`src/rtl/a8_bus_slave_ctrl_if.sv`:
```
// A8 bus slave control bundle: monitor strobes, A8 data return path,
// internal memory request/acknowledge port and the error counters.
// The slave modport is the controller's view, the master modport is its environment.
interface a8_bus_slave_ctrl_if #(
  parameter int ADDR_BITS = 8
);
  // Strobes and synchronised bus values from the bus monitor
  logic                 a8_addr_strobe;
  logic                 a8_write_strobe;
  logic                 a8_read_strobe;
  logic                 a8_clk_falling;
  logic [15:0]          a8_addr;
  logic                 a8_rw_n;
  logic [7:0]           a8_data_in;
  // Read data return to the A8
  logic [7:0]           a8_data_out;
  logic                 a8_data_oe;
  logic                 a8_ext_sel;
  // Internal memory port
  logic                 mem_req;
  logic                 mem_we;
  logic [ADDR_BITS-1:0] mem_addr;
  logic [7:0]           mem_wdata;
  logic                 mem_ack;
  logic [7:0]           mem_rdata;
  // Saturating error counters
  logic [7:0]           late_count;
  logic [7:0]           miss_count;

  modport slave (
    input  a8_addr_strobe, a8_write_strobe, a8_read_strobe, a8_clk_falling,
    input  a8_addr, a8_rw_n, a8_data_in,
    output a8_data_out, a8_data_oe, a8_ext_sel,
    output mem_req, mem_we, mem_addr, mem_wdata,
    input  mem_ack, mem_rdata,
    output late_count, miss_count
  );

  modport master (
    output a8_addr_strobe, a8_write_strobe, a8_read_strobe, a8_clk_falling,
    output a8_addr, a8_rw_n, a8_data_in,
    input  a8_data_out, a8_data_oe, a8_ext_sel,
    input  mem_req, mem_we, mem_addr, mem_wdata,
    output mem_ack, mem_rdata,
    input  late_count, miss_count
  );
endinterface

```
`src/rtl/a8_bus_slave_ctrl.sv`:
```
// A8 bus slave cycle sequencer: decodes a memory window and converts each hit
// into one request/acknowledge transaction on the internal memory port.
// All outputs registered; mem_req rises 1 clk after the relevant strobe, and
// a8_data_oe rises 1 clk after mem_ack.
module a8_bus_slave_ctrl #(
  parameter logic [15:0] WIN_BASE  = 16'hD500,
  parameter logic [15:0] WIN_MASK  = 16'hFF00,
  parameter int          ADDR_BITS = 8
) (
  input logic                  clk,
  input logic                  a8_rst_n,
  a8_bus_slave_ctrl_if.slave   bus
);

  typedef enum logic [2:0] {
    IDLE, RD_REQ, RD_LATE, DRIVE, WR_WAIT, WR_REQ, DONE, DRAIN
  } state_t;

  state_t               state_q;
  logic [7:0]           data_out_q;
  logic                 data_oe_q;
  logic                 ext_sel_q;
  logic                 mem_req_q;
  logic                 mem_we_q;
  logic [ADDR_BITS-1:0] mem_addr_q;
  logic [7:0]           mem_wdata_q;
  logic [7:0]           late_q;
  logic [7:0]           miss_q;
  logic                 hit;

  // Only meaningful together with a8_addr_strobe
  assign hit = ((bus.a8_addr & WIN_MASK) == (WIN_BASE & WIN_MASK));

  // Bus cycle sequencer; every output is a register written here
  always_ff @(posedge clk or negedge a8_rst_n) begin
    if (!a8_rst_n) begin
      state_q     <= IDLE;
      data_out_q  <= 8'h00;
      data_oe_q   <= 1'b0;
      ext_sel_q   <= 1'b0;
      mem_req_q   <= 1'b0;
      mem_we_q    <= 1'b0;
      mem_addr_q  <= '0;
      mem_wdata_q <= 8'h00;
      late_q      <= 8'h00;
      miss_q      <= 8'h00;
    end else begin
      case (state_q)
        IDLE: begin
          if (bus.a8_addr_strobe && hit) begin
            mem_addr_q <= bus.a8_addr[ADDR_BITS-1:0];
            ext_sel_q  <= 1'b1;
            if (bus.a8_rw_n) begin
              mem_req_q <= 1'b1;
              mem_we_q  <= 1'b0;
              state_q   <= RD_REQ;
            end else begin
              state_q   <= WR_WAIT;
            end
          end else if (bus.a8_clk_falling) begin
            ext_sel_q <= 1'b0;
            data_oe_q <= 1'b0;
          end
        end
        RD_REQ: begin
          // An ack arriving together with the read strobe still counts as on time
          if (bus.mem_ack) begin
            data_out_q <= bus.mem_rdata;
            mem_req_q  <= 1'b0;
            if (bus.a8_clk_falling) begin
              ext_sel_q <= 1'b0;
              data_oe_q <= 1'b0;
              state_q   <= IDLE;
            end else begin
              data_oe_q <= 1'b1;
              state_q   <= DRIVE;
            end
          end else begin
            if (bus.a8_read_strobe && late_q != 8'hFF) late_q <= late_q + 8'd1;
            if (bus.a8_clk_falling) begin
              ext_sel_q <= 1'b0;
              data_oe_q <= 1'b0;
              state_q   <= DRAIN;
            end else if (bus.a8_read_strobe) begin
              state_q   <= RD_LATE;
            end
          end
        end
        RD_LATE: begin
          // Data is useless now; finish the handshake and never drive the bus
          if (bus.mem_ack) begin
            mem_req_q <= 1'b0;
            if (bus.a8_clk_falling) begin
              ext_sel_q <= 1'b0;
              state_q   <= IDLE;
            end else begin
              state_q   <= DONE;
            end
          end else if (bus.a8_clk_falling) begin
            ext_sel_q <= 1'b0;
            data_oe_q <= 1'b0;
            state_q   <= DRAIN;
          end
        end
        DRIVE, DONE: begin
          if (bus.a8_clk_falling) begin
            ext_sel_q <= 1'b0;
            data_oe_q <= 1'b0;
            state_q   <= IDLE;
          end
        end
        WR_WAIT: begin
          // Cycle ending before the write strobe aborts without touching memory
          if (bus.a8_clk_falling) begin
            ext_sel_q <= 1'b0;
            data_oe_q <= 1'b0;
            state_q   <= IDLE;
          end else if (bus.a8_write_strobe) begin
            mem_wdata_q <= bus.a8_data_in;
            mem_req_q   <= 1'b1;
            mem_we_q    <= 1'b1;
            state_q     <= WR_REQ;
          end
        end
        WR_REQ: begin
          if (bus.mem_ack) begin
            mem_req_q <= 1'b0;
            mem_we_q  <= 1'b0;
            if (bus.a8_clk_falling) begin
              ext_sel_q <= 1'b0;
              state_q   <= IDLE;
            end else begin
              state_q   <= DONE;
            end
          end else if (bus.a8_clk_falling) begin
            ext_sel_q <= 1'b0;
            data_oe_q <= 1'b0;
            state_q   <= DRAIN;
          end
        end
        DRAIN: begin
          // Bus cycle is over but the memory handshake must still complete
          if (bus.a8_addr_strobe && hit && miss_q != 8'hFF) miss_q <= miss_q + 8'd1;
          if (bus.mem_ack) begin
            mem_req_q <= 1'b0;
            mem_we_q  <= 1'b0;
            state_q   <= IDLE;
          end
        end
        default: state_q <= IDLE;
      endcase
    end
  end

  assign bus.a8_data_out = data_out_q;
  assign bus.a8_data_oe  = data_oe_q;
  assign bus.a8_ext_sel  = ext_sel_q;
  assign bus.mem_req     = mem_req_q;
  assign bus.mem_we      = mem_we_q;
  assign bus.mem_addr    = mem_addr_q;
  assign bus.mem_wdata   = mem_wdata_q;
  assign bus.late_count  = late_q;
  assign bus.miss_count  = miss_q;

endmodule

```
`src/flat_wrapper.sv`:
```
// flat-port wrapper written by rule: the top's interface ports become plain ports
module a8_bus_slave_ctrl_flat 
#(
  parameter logic [15:0] WIN_BASE  = 16'hD500,
  parameter logic [15:0] WIN_MASK  = 16'hFF00,
  parameter int          ADDR_BITS = 8
)
  (clk, a8_rst_n, bus_a8_addr_strobe, bus_a8_write_strobe, bus_a8_read_strobe, bus_a8_clk_falling, bus_a8_addr, bus_a8_rw_n, bus_a8_data_in, bus_a8_data_out, bus_a8_data_oe, bus_a8_ext_sel, bus_mem_req, bus_mem_we, bus_mem_addr, bus_mem_wdata, bus_mem_ack, bus_mem_rdata, bus_late_count, bus_miss_count);
  a8_bus_slave_ctrl_if #(.ADDR_BITS(ADDR_BITS)) bus_i ();
  input logic clk;
  input logic a8_rst_n;
  input wire logic [$bits(bus_i.a8_addr_strobe)-1:0] bus_a8_addr_strobe;
  input wire logic [$bits(bus_i.a8_write_strobe)-1:0] bus_a8_write_strobe;
  input wire logic [$bits(bus_i.a8_read_strobe)-1:0] bus_a8_read_strobe;
  input wire logic [$bits(bus_i.a8_clk_falling)-1:0] bus_a8_clk_falling;
  input wire logic [$bits(bus_i.a8_addr)-1:0] bus_a8_addr;
  input wire logic [$bits(bus_i.a8_rw_n)-1:0] bus_a8_rw_n;
  input wire logic [$bits(bus_i.a8_data_in)-1:0] bus_a8_data_in;
  output wire logic [$bits(bus_i.a8_data_out)-1:0] bus_a8_data_out;
  output wire logic [$bits(bus_i.a8_data_oe)-1:0] bus_a8_data_oe;
  output wire logic [$bits(bus_i.a8_ext_sel)-1:0] bus_a8_ext_sel;
  output wire logic [$bits(bus_i.mem_req)-1:0] bus_mem_req;
  output wire logic [$bits(bus_i.mem_we)-1:0] bus_mem_we;
  output wire logic [$bits(bus_i.mem_addr)-1:0] bus_mem_addr;
  output wire logic [$bits(bus_i.mem_wdata)-1:0] bus_mem_wdata;
  input wire logic [$bits(bus_i.mem_ack)-1:0] bus_mem_ack;
  input wire logic [$bits(bus_i.mem_rdata)-1:0] bus_mem_rdata;
  output wire logic [$bits(bus_i.late_count)-1:0] bus_late_count;
  output wire logic [$bits(bus_i.miss_count)-1:0] bus_miss_count;
  assign bus_i.a8_addr_strobe = bus_a8_addr_strobe;
  assign bus_i.a8_write_strobe = bus_a8_write_strobe;
  assign bus_i.a8_read_strobe = bus_a8_read_strobe;
  assign bus_i.a8_clk_falling = bus_a8_clk_falling;
  assign bus_i.a8_addr = bus_a8_addr;
  assign bus_i.a8_rw_n = bus_a8_rw_n;
  assign bus_i.a8_data_in = bus_a8_data_in;
  assign bus_a8_data_out = bus_i.a8_data_out;
  assign bus_a8_data_oe = bus_i.a8_data_oe;
  assign bus_a8_ext_sel = bus_i.a8_ext_sel;
  assign bus_mem_req = bus_i.mem_req;
  assign bus_mem_we = bus_i.mem_we;
  assign bus_mem_addr = bus_i.mem_addr;
  assign bus_mem_wdata = bus_i.mem_wdata;
  assign bus_i.mem_ack = bus_mem_ack;
  assign bus_i.mem_rdata = bus_mem_rdata;
  assign bus_late_count = bus_i.late_count;
  assign bus_miss_count = bus_i.miss_count;
  a8_bus_slave_ctrl #(.WIN_BASE(WIN_BASE), .WIN_MASK(WIN_MASK), .ADDR_BITS(ADDR_BITS)) u_core (.clk(clk), .a8_rst_n(a8_rst_n), .bus(bus_i));
endmodule
```
`config.mk`:
```
export PLATFORM = ihp-sg13g2
export DESIGN_NAME = a8_bus_slave_ctrl_flat
export DESIGN_NICKNAME = d
export VERILOG_FILES = /design/src/rtl/a8_bus_slave_ctrl_if.sv /design/src/rtl/a8_bus_slave_ctrl.sv /design/src/flat_wrapper.sv
export SDC_FILE = /design/constraint.sdc
export NUM_CORES = 1
export LEC_CHECK = 0
export BUFFER_PORTS_ARGS = -buffer_cell sg13g2_buf_2
export CAP_MARGIN = 20
export CORE_MARGIN = 20
export CORE_UTILIZATION = 45
export CTS_BUF_LIST = sg13g2_buf_4 sg13g2_buf_8
export DETAILED_ROUTE_END_ITERATION = 8
export GPL_TIMING_DRIVEN = 0
export PLACE_DENSITY = 0.73
export SYNTH_ARGS = -nofsm -noshare
export SYNTH_HDL_FRONTEND = slang
export SYNTH_SLANG_ARGS = --single-unit
```
`constraint.sdc`:
```
create_clock -name clk -period 1.3 [get_ports clk]
set_input_delay 0.065 -clock clk [delete_from_list [all_inputs] [get_ports clk]]
set_output_delay 0.065 -clock clk [all_outputs]
set_load 0.005 [all_outputs]
```
==> results of run 1 <==
cell families (layout without fill, tap and decap cells):
logic type / count (synthesis) / after routing / synth area share
AOI/OAI and AO/OA: 23 / 23 / 0.0602
buffers and inverters: 18 / 131 / 0.0319
xor gates and xnor gates: 11 / 11 / 0.0395
muxes: 30 / 30 / 0.135
and+or+nand+nor: 72 / 72 / 0.164
DFF: 47 / 47 / 0.570
metal layers:
layer	wire, µm	vias to the layer above	part of all wire
Metal1	-	968	-
Metal2	4640	825	0.55
Metal3	3680	19	0.44
Metal4	99	0	0.012
Metal5	0	-	0
sequential cells by signal, indices dropped and copies added, names as in the netlist:
name	count
u_core.bus.a8_ext_sel	1
u_core.bus.mem_wdata	8
u_core.bus.a8_data_oe	1
u_core.bus.a8_data_out	8
u_core.bus.miss_count	8
u_core.bus.mem_req	1
u_core.state_q	3
u_core.bus.mem_addr	8
u_core.bus.late_count	8
u_core.bus.mem_we	1
power by group through the flow:
stage | Combinational (mW) | Clock (mW) | Sequential (mW)
3_5_place_dp | 1.14 | 0 | 2.64
3_3_place_gp | 1.07 | 0 | 2.63
6_report | 1.16 | 0.559 | 2.62
2_1_floorplan | 0.641 | 0 | 2.63
4_1_cts | 1.15 | 0.572 | 2.62
5_1_grt | 1.28 | 0.624 | 2.65
layout make-up:
| class | instances | area (µm²) |
|---|---|---|
| Sequential cell | 47 | 2300 |
| Clock buffer | 9 | 131 |
| Fill cell | 450 | 3470 |
| Timing Repair Buffer | 103 | 914 |
| Multi-Input combinational cell | 136 | 1620 |
| Buffer | 10 | 85.3 |
| Inverter | 8 | 43.5 |
| Clock inverter | 1 | 5.44 |
layout by cell type, fill, tap and decap left out, drive strengths merged:
cell type,instances
a21o,2
a21oi,7
a221oi,5
and2,5
and3,2
and4,3
buf,121
dfrbpq,47
dlygate4sd3,1
inv,9
mux2,30
nand2,14
nand2b,5
nand3,7
nand3b,1
nand4,7
nor2,13
nor2b,6
nor3,5
nor4,2
o21ai,9
or2,1
or3,1
xnor2,8
xor2,3
cells in the mapped netlist (all sizes together):
library cell,instances,area share
or2,1,0.0022
and4,3,0.011
nand4,7,0.019
nor2b,6,0.013
nand3,7,0.016
nor2,13,0.026
a21o,2,0.0063
xnor2,8,0.029
nand2,14,0.025
nand3b,1,0.0031
inv,8,0.011
a221oi,5,0.018
xor2,3,0.011
or3,1,0.0031
nand2b,5,0.011
and3,2,0.0063
o21ai,9,0.020
buf,10,0.021
a21oi,7,0.016
nor3,5,0.011
dfrbpq,47,0.57
and2,5,0.011
nor4,2,0.0054
mux2,30,0.13
metrics by stage:
step,worst slack (ns),util,instances,total power [mW]
floorplan,0.305,-,201,3.27
global placement,0.119,0.558,283,3.70
detailed placement,-0.0338,0.570,298,3.78
CTS,0.0120,0.588,310,4.34
global route,-0.0110,0.595,314,4.55
finish,0.0676,0.595,314,4.33
critical path, cell delays in order (launching register included):
cell and delay, ns:
dfrbpq_1 0.18, buf_4 0.07, buf_2 0.11, nor2_1 0.21, a221oi_1 0.14, o21ai_1 0.07
nand3_1 0.16, mux2_1 0.17
worst max-delay path by stage:
stage / startpoint / to / slack, ns / cells past startpoint
floorplan: u_core.state_q[0] / u_core.bus.a8_data_out[0] / 0.30 / 4
global placement: u_core.state_q[0] / u_core.bus.a8_data_out[0] / 0.12 / 4
detailed placement: u_core.state_q[0] / u_core.bus.a8_data_out[7] / -0.03 / 6
CTS: u_core.state_q[2] / u_core.bus.mem_addr[2] / 0.01 / 7
global route: u_core.state_q[2] / u_core.state_q[0] / -0.01 / 7
finish: u_core.state_q[2] / u_core.state_q[0] / 0.07 / 7
repair_timing:
action | CTS | global route
endpoints found under the setup margin | 10 | 22
setup buffers | 2 | 3
hold buffers | 0 | 1
pin swaps | 0 | 1
hold endpoints to repair | 0 | 1
gates resized for setup | 2 | 4
==> flow_metrics.env, run 1 <==
export IMPL_cts_max_path_buffers=2
export IMPL_grt_pass1_vias=1875
export IMPL_firstDrtPassIters=4
export IMPL_num_rows=24
export IMPL_setup_viol=0
export IMPL_core_area_um2=8580
export IMPL_fin_worst_skew_ns=0.00438
export IMPL_io_buffers=82
export IMPL_comb_power_share=0.267
export IMPL_grtUsageTotal=0.0649
export IMPL_leakage_nw=248
export IMPL_required_ns=1.41
export IMPL_place_gp_congestion=0.511
export IMPL_ys_warn_count=1
export IMPL_ys_ff_latch=47
export IMPL_critPathCaptureType="flip-flop"
export IMPL_drv_fanout=0
export IMPL_min_from="bus_mem_rdata[5]"
export IMPL_clkTransAtPathRegs_ns=0.05
export IMPL_swShare=0.223
export IMPL_final_hold_viol_count=0
export IMPL_ant_nets=0
export IMPL_rr_worst_depth=7
export IMPL_whs_endpoint="u_core.bus.a8_data_out[5]"
export IMPL_clock_sinks=47
export IMPL_holdWs_ns=0.0203
export IMPL_area_growth_pct=26.4
export IMPL_hpwl_mm=6.78
export IMPL_wl_per_cell_um=26.8
export IMPL_drive_gt1_frac=0.334
export IMPL_finalCritPeriodShare=0.948
export IMPL_gr_max_usage_layer="Metal2"
export IMPL_routed_wl_mm=8.42
export IMPL_use_metal3=0.0958
export IMPL_avgViaCountPerCell=5.77
export IMPL_place_area_um2=4890
export IMPL_cts_buffers=9
export IMPL_min_period_ns=1.23
export IMPL_critPathKind="reg -> reg"
export IMPL_worstPathMaxFanout=8
export IMPL_worstSkewPairLatency_ns=0.23
export IMPL_grt_max_degree=9
export IMPL_nNetsFinal=355
export IMPL_die_w_um=135
export IMPL_metal2_usage=0.174
export IMPL_antenna_cells=0
export IMPL_synth_distinct_cells=27
export IMPL_setup_tns_ns=0
export IMPL_drv_cap=0
export IMPL_initial_core_util=0.471
export IMPL_vdd_drop_max_mv=6.87
export IMPL_first_iter_violations=95
export IMPL_taps=0
export IMPL_cp_arrival_ns=1.34
export IMPL_rsz0062_at_grt="yes"
export IMPL_status="completed"
export IMPL_r2r_start="u_core.state_q[2]"
export IMPL_p_per_area_nw_per_um2=849
export IMPL_tightest_slew_ns=0.249
export IMPL_antenna_found_initial=0
export IMPL_slew_headroom=0.901
export IMPL_syn_nets=241
export IMPL_r2r_end="u_core.state_q[0]"
export IMPL_synth_area_um2=4040
export IMPL_yosysSeqAreaShare=0.570
export IMPL_fin_area_um2=5110
export IMPL_root_buffer="buf_4"
export IMPL_start_kind="flip-flop"
export IMPL_r2r_setup_slack_ns=0.07
export IMPL_clock_fmax_ghz=0.811
export IMPL_vias=1812
export IMPL_io_pins=84
export IMPL_gr_usage_metal4=0
export IMPL_p_seq_frac=0.604
export IMPL_grt_pass1_wl_mm=12.6
export IMPL_die_h_um=135
export IMPL_power_frac_clock=0.129
export IMPL_dieArea_um2=18200
export IMPL_p_int_mw=3.37
export IMPL_synthCells=201
export IMPL_whs_path_depth=2
export IMPL_hp_class="in -> reg"
export IMPL_grt_ovfl_total=0
export IMPL_h_tree_depth=3
export IMPL_switching_power_mw=0.964
export IMPL_drc=0
export IMPL_cts_tree="done"
export IMPL_slew_viol_final=0
export IMPL_syn_area_per_cell_um2=20.1
(Power assumes the default switching activity.)
==> run 2, diff against run 1 <==
- CTS_BUF_LIST: sg13g2_buf_4 sg13g2_buf_8 -> unset
- GPL_TIMING_DRIVEN: 0 -> unset
- SLEW_MARGIN: unset -> 10
==> flow_metrics.env, run 2 (synthesis gave the netlist of run 1 again) <==
export IMPL_routed_wl_mm=8.10
export IMPL_finalCritPeriodShare=0.893
export IMPL_dieArea_um2=18200
export IMPL_final_hold_viol_count=0
export IMPL_vdd_drop_max_mv=10.6
export IMPL_r2r_end="u_core.state_q[0]"
export IMPL_core_area_um2=8580
export IMPL_p_per_area_nw_per_um2=852
export IMPL_hp_class="in -> reg"
export IMPL_leakage_nw=253
export IMPL_first_iter_violations=57
export IMPL_layout_common_cells="86 x buf_2, 47 x dfrbpq_1, 30 x mux2_1, 17 x buf_1, 14 x nand2_1"
export IMPL_grt_pass1_wl_mm=12.3
export IMPL_r2r_start="u_core.state_q[2]"
export IMPL_required_ns=1.41
export IMPL_slew_headroom=0.900
export IMPL_grt_pass1_vias=1880
export IMPL_cts_tree="done"
export IMPL_setup_viol=0
export IMPL_grt_max_degree=9
export IMPL_place_gp_congestion=0.513
export IMPL_vias=1739
export IMPL_ctsResizeCount=0
export IMPL_min_period_ns=1.16
export IMPL_whs_path_depth=2
export IMPL_wl_metal4_um=0
export IMPL_fin_worst_skew_ns=0.00170
export IMPL_drv_cap=0
export IMPL_area_growth_pct=24.4
export IMPL_antenna_cells=0
export IMPL_rr_worst_depth=6
export IMPL_drv_fanout=0
export IMPL_wl_metal2_mm=4.45
export IMPL_critPathCaptureType="flip-flop"
export IMPL_worstSkewPairLatency_ns=0.22
export IMPL_cp_arrival_ns=1.27
export IMPL_clkTransAtPathRegs_ns=0.05
export IMPL_status="completed"
export IMPL_worstPathMaxFanout=8
export IMPL_cts_buffers=9
export IMPL_io_pins=84
export IMPL_antenna_found_initial=0
export IMPL_wl_per_cell_um=26.5
export IMPL_firstDrtPassIters=4
export IMPL_rsz0062_at_grt="no"
export IMPL_wl_metal3_mm=3.65
export IMPL_taps=0
export IMPL_finalPower_mw=4.28
export IMPL_num_rows=24
export IMPL_grt_ovfl_total=0
export IMPL_drive_gt1_frac=0.320
export IMPL_min_from="bus_mem_rdata[4]"
export IMPL_hpwl_mm=6.60
export IMPL_clock_sinks=47
export IMPL_clock_fmax_ghz=0.861
export IMPL_cts_max_path_buffers=2
export IMPL_drc=0
export IMPL_slew_viol_final=0
export IMPL_whs_endpoint="u_core.bus.a8_data_out[4]"
export IMPL_avgViaCountPerCell=5.68
export IMPL_nNetsFinal=347
export IMPL_tightest_slew_ns=0.250
export IMPL_root_buffer="buf_4"
export IMPL_holdWs_ns=0.0288
export IMPL_setup_tns_ns=0
export IMPL_start_kind="flip-flop"
export IMPL_die_h_um=135
export IMPL_die_w_um=135
export IMPL_h_tree_depth=3
export IMPL_r2r_setup_slack_ns=0.14
export IMPL_place_ws_ns=0.169
export IMPL_critPathKind="reg -> reg"
export IMPL_grtUsageTotal=0.0625
export IMPL_io_buffers=83
export IMPL_ant_nets=0
export IMPL_initial_core_util=0.471
export IMPL_final_setup_worst_slack_ns=0.139
export IMPL_layout_cells_most_common="buf_2"
[run 2: power by group]
group          internal [mW]  switching [mW]
clock                  0.257           0.305
combinational          0.602           0.476
sequential              2.47           0.172
[run 2: metal layers]
metal   track usage  vias up  part of all wire
Metal1            -      952                 -
Metal2        0.157      787              0.55
Metal3       0.0998        0              0.45
Metal5            0        -                 0
Metal4            0        0                 0
[run 2: repair_timing]
item,in CTS,in global routing
hold buffers,0,2
setup buffers,0,0
hold endpoints to repair,0,2
setup endpoints to repair,0,0
[run 2: area by class of cell]
type	instances	area (µm²)
Clock buffer	9	131
Clock inverter	1	5.44
Fill cell	446	3550
Inverter	8	43.5
Multi-Input combinational cell	136	1610
Sequential cell	47	2300
Timing Repair Buffer	105	936
[run 2: worst max-delay path by stage]
stage	start	end	slack, ns	cells past startpoint
floorplan	u_core.state_q[0]	u_core.bus.a8_data_out[0]	0.30	4
global placement	u_core.state_q[2]	u_core.state_q[2]	0.19	6
detailed placement	u_core.state_q[2]	u_core.bus.miss_count[3]	0.17	5
CTS	u_core.state_q[2]	u_core.bus.miss_count[3]	0.14	5
global route	u_core.state_q[2]	u_core.bus.miss_count[3]	0.05	5
finish	u_core.state_q[2]	u_core.state_q[0]	0.14	6
[run 2: stage by stage]
stage | utilization | std cells | instance area [µm²]
6_report | 0.586 | 306 | 5030
5_1_grt | 0.586 | 306 | 5030
4_1_cts | 0.582 | 304 | 5000
3_5_place_dp | 0.566 | 294 | 4860
3_3_place_gp | 0.566 | 294 | 4860
2_1_floorplan | - | 201 | 4040
[run 2: worst max-delay path, cell delays in order, from the launching register on]
cell,delay (ns)
dfrbpq_1,0.25
buf_1,0.19
mux2_1,0.13
a221oi_1,0.07
o21ai_1,0.06
nand3_1,0.17
mux2_1,0.17
==> run 3, diff against run 2 <==
- CTS_CLUSTER_DIAMETER: unset -> 50
- clock period: 1.3 -> 1.1 ns (I/O delays scaled with it)
==> flow_metrics.env, run 3 (synthesis gave the netlist of run 1 again) <==
export IMPL_finalCritPeriodShare=0.945
export IMPL_drive_gt1_frac=0.333
export IMPL_r2r_end="u_core.bus.late_count[3]"
export IMPL_p_int_mw=4.07
export IMPL_gr_max_usage_layer="Metal2"
export IMPL_taps=0
export IMPL_hp_class="in -> reg"
export IMPL_hpwl_mm=6.59
export IMPL_die_h_um=135
export IMPL_grt_pass1_vias=1954
export IMPL_final_hold_viol_count=0
export IMPL_rsz0062_at_grt="yes"
export IMPL_firstDrtPassIters=4
export IMPL_antenna_found_initial=0
export IMPL_r2r_setup_slack_ns=0.06
export IMPL_grt_ovfl_total=0
export IMPL_slew_headroom=0.904
export IMPL_ant_nets=0
export IMPL_metal2_usage=0.158
export IMPL_fin_worst_skew_ns=0.00489
export IMPL_clkTransAtPathRegs_ns=0.04
export IMPL_dieArea_um2=18200
export IMPL_instances_no_fill=333
export IMPL_holdWs_ns=0.0184
export IMPL_vdd_drop_max_mv=12.6
export IMPL_drv_cap=0
export IMPL_cp_arrival_ns=1.15
export IMPL_drv_fanout=0
export IMPL_leakage_nw=235
export IMPL_critPathKind="reg -> reg"
export IMPL_swShare=0.220
export IMPL_place_ws_ns=-0.00372
export IMPL_io_pins=84
export IMPL_routed_wl_mm=8.46
export IMPL_place_gp_congestion=0.509
export IMPL_grtUsageTotal=0.0628
export IMPL_status="completed"
export IMPL_switching_power_mw=1.15
export IMPL_root_buffer="buf_4"
export IMPL_whs_path_depth=2
export IMPL_p_per_area_nw_per_um2=973
export IMPL_tightest_slew_ns=0.240
export IMPL_wl_per_cell_um=25.4
export IMPL_critPathCaptureType="flip-flop"
export IMPL_dpl_cell_count=308
export IMPL_area_growth_pct=32.7
export IMPL_worstPathMaxFanout=4
export IMPL_layout_common_cells="87 x buf_2, 45 x dfrbpq_1, 33 x buf_1, 30 x mux2_1, 14 x nand2_1"
export IMPL_nNetsFinal=374
export IMPL_cts_tree="done"
export IMPL_gr_usage_metal4=0
export IMPL_use_metal3=0.100
export IMPL_worstSkewPairLatency_ns=0.23
export IMPL_num_rows=24
export IMPL_slew_viol_final=0
export IMPL_p_seq_frac=0.595
export IMPL_die_w_um=135
export IMPL_initial_core_util=0.471
export IMPL_io_buffers=83
export IMPL_whs_endpoint="u_core.bus.mem_addr[5]"
export IMPL_rr_worst_depth=6
export IMPL_clock_sinks=47
export IMPL_core_area_um2=8580
export IMPL_grt_max_degree=9
export IMPL_clock_fmax_ghz=0.962
export IMPL_min_from="bus_a8_addr[5]"
export IMPL_r2r_start="u_core.state_q[0]"
export IMPL_power_frac_clock=0.126
export IMPL_h_tree_depth=3
export IMPL_min_period_ns=1.04
export IMPL_antenna_cells=0
export IMPL_cts_max_path_buffers=2
export IMPL_required_ns=1.21
export IMPL_setup_viol=0
export IMPL_vias=1858
export IMPL_final_setup_worst_slack_ns=0.0610
export IMPL_drc=0
export IMPL_grt_pass1_wl_mm=12.2
export IMPL_cts_buffers=9
export IMPL_start_kind="flip-flop"
export IMPL_comb_power_share=0.280
export IMPL_avgViaCountPerCell=5.58
export IMPL_layout_cells_most_common="buf_2"
export IMPL_first_iter_violations=98
[run 3: cell types whose count changed in the layout (fill, tap and decap cells not counted), moves of 2 or more]
cell and change:
buf_1 +16, buf_4 +2, buf_8 +2, dfrbpq_1 -2, dfrbpq_2 +2, dlygate4sd3_1 +6
nor2b_1 -2, nor2b_2 +2, nor3_1 -3, nor3_2 +3
[run 3: final cells by class]
cell class | count | area, µm²
timing repair buffer | 132 | 1240
fill | 451 | 3220
clock buffer | 9 | 131
sequential | 47 | 2310
inverter | 8 | 43.5
clock inverter | 1 | 5.44
multi-input combinational | 136 | 1640
[run 3: how the worst max path moves through the flow]
stage / startpoint / to / cells past startpoint
after global routing: u_core.state_q[1] / u_core.bus.miss_count[3] / 6
after global placement: u_core.state_q[0] / u_core.state_q[0] / 6
after floorplan: u_core.state_q[0] / u_core.bus.a8_data_out[0] / 4
after detailed placement: u_core.state_q[0] / u_core.state_q[2] / 6
after CTS: u_core.state_q[1] / u_core.bus.late_count[6] / 4
final: u_core.state_q[0] / u_core.bus.late_count[3] / 6
[run 3: layer usage]
metal	routed length [µm]	vias to the layer above
Metal1	-	1003
Metal5	0	-
Metal4	46	0
Metal2	4690	838
Metal3	3720	17
[run 3: what timing repair did]
| action | 4_1_cts | 5_1_grt |
|---|---|---|
| endpoints found under the hold margin | 0 | 8 |
| setup buffers | 0 | 7 |
| cloned | 0 | 0 |
| endpoints found under the setup margin | 2 | 22 |
| pin swaps | 1 | 6 |
| hold buffers | 0 | 8 |
| gates resized for setup | 2 | 11 |
[run 3: worst max-delay path: stages, from the launching register on]
cell and delay, ns:
dfrbpq_1 0.22, nor2b_1 0.14, nand3_1 0.11, buf_4 0.11, nor2_2 0.10, nand4_1 0.15, xnor2_1 0.11
[run 3: power by group through the flow]
stage	Sequential, mW	Clock [mW]	Combinational (mW)
2_1_floorplan	3.10	0	0.757
5_1_grt	3.14	0.728	1.61
3_3_place_gp	3.12	0	1.37
6_report	3.10	0.655	1.46
3_5_place_dp	3.12	0	1.39
4_1_cts	3.10	0.671	1.39
[run 3: through the flow]
stage	util	setup TNS [ns]	instance area, µm²	power, mW
floorplan	-	0	4040	3.86
global placement	0.581	-0.00425	4980	4.48
detailed placement	0.581	-0.00372	4980	4.51
CTS	0.597	0	5120	5.17
global route	0.625	-0.0906	5360	5.47
finish	0.625	0	5360	5.22
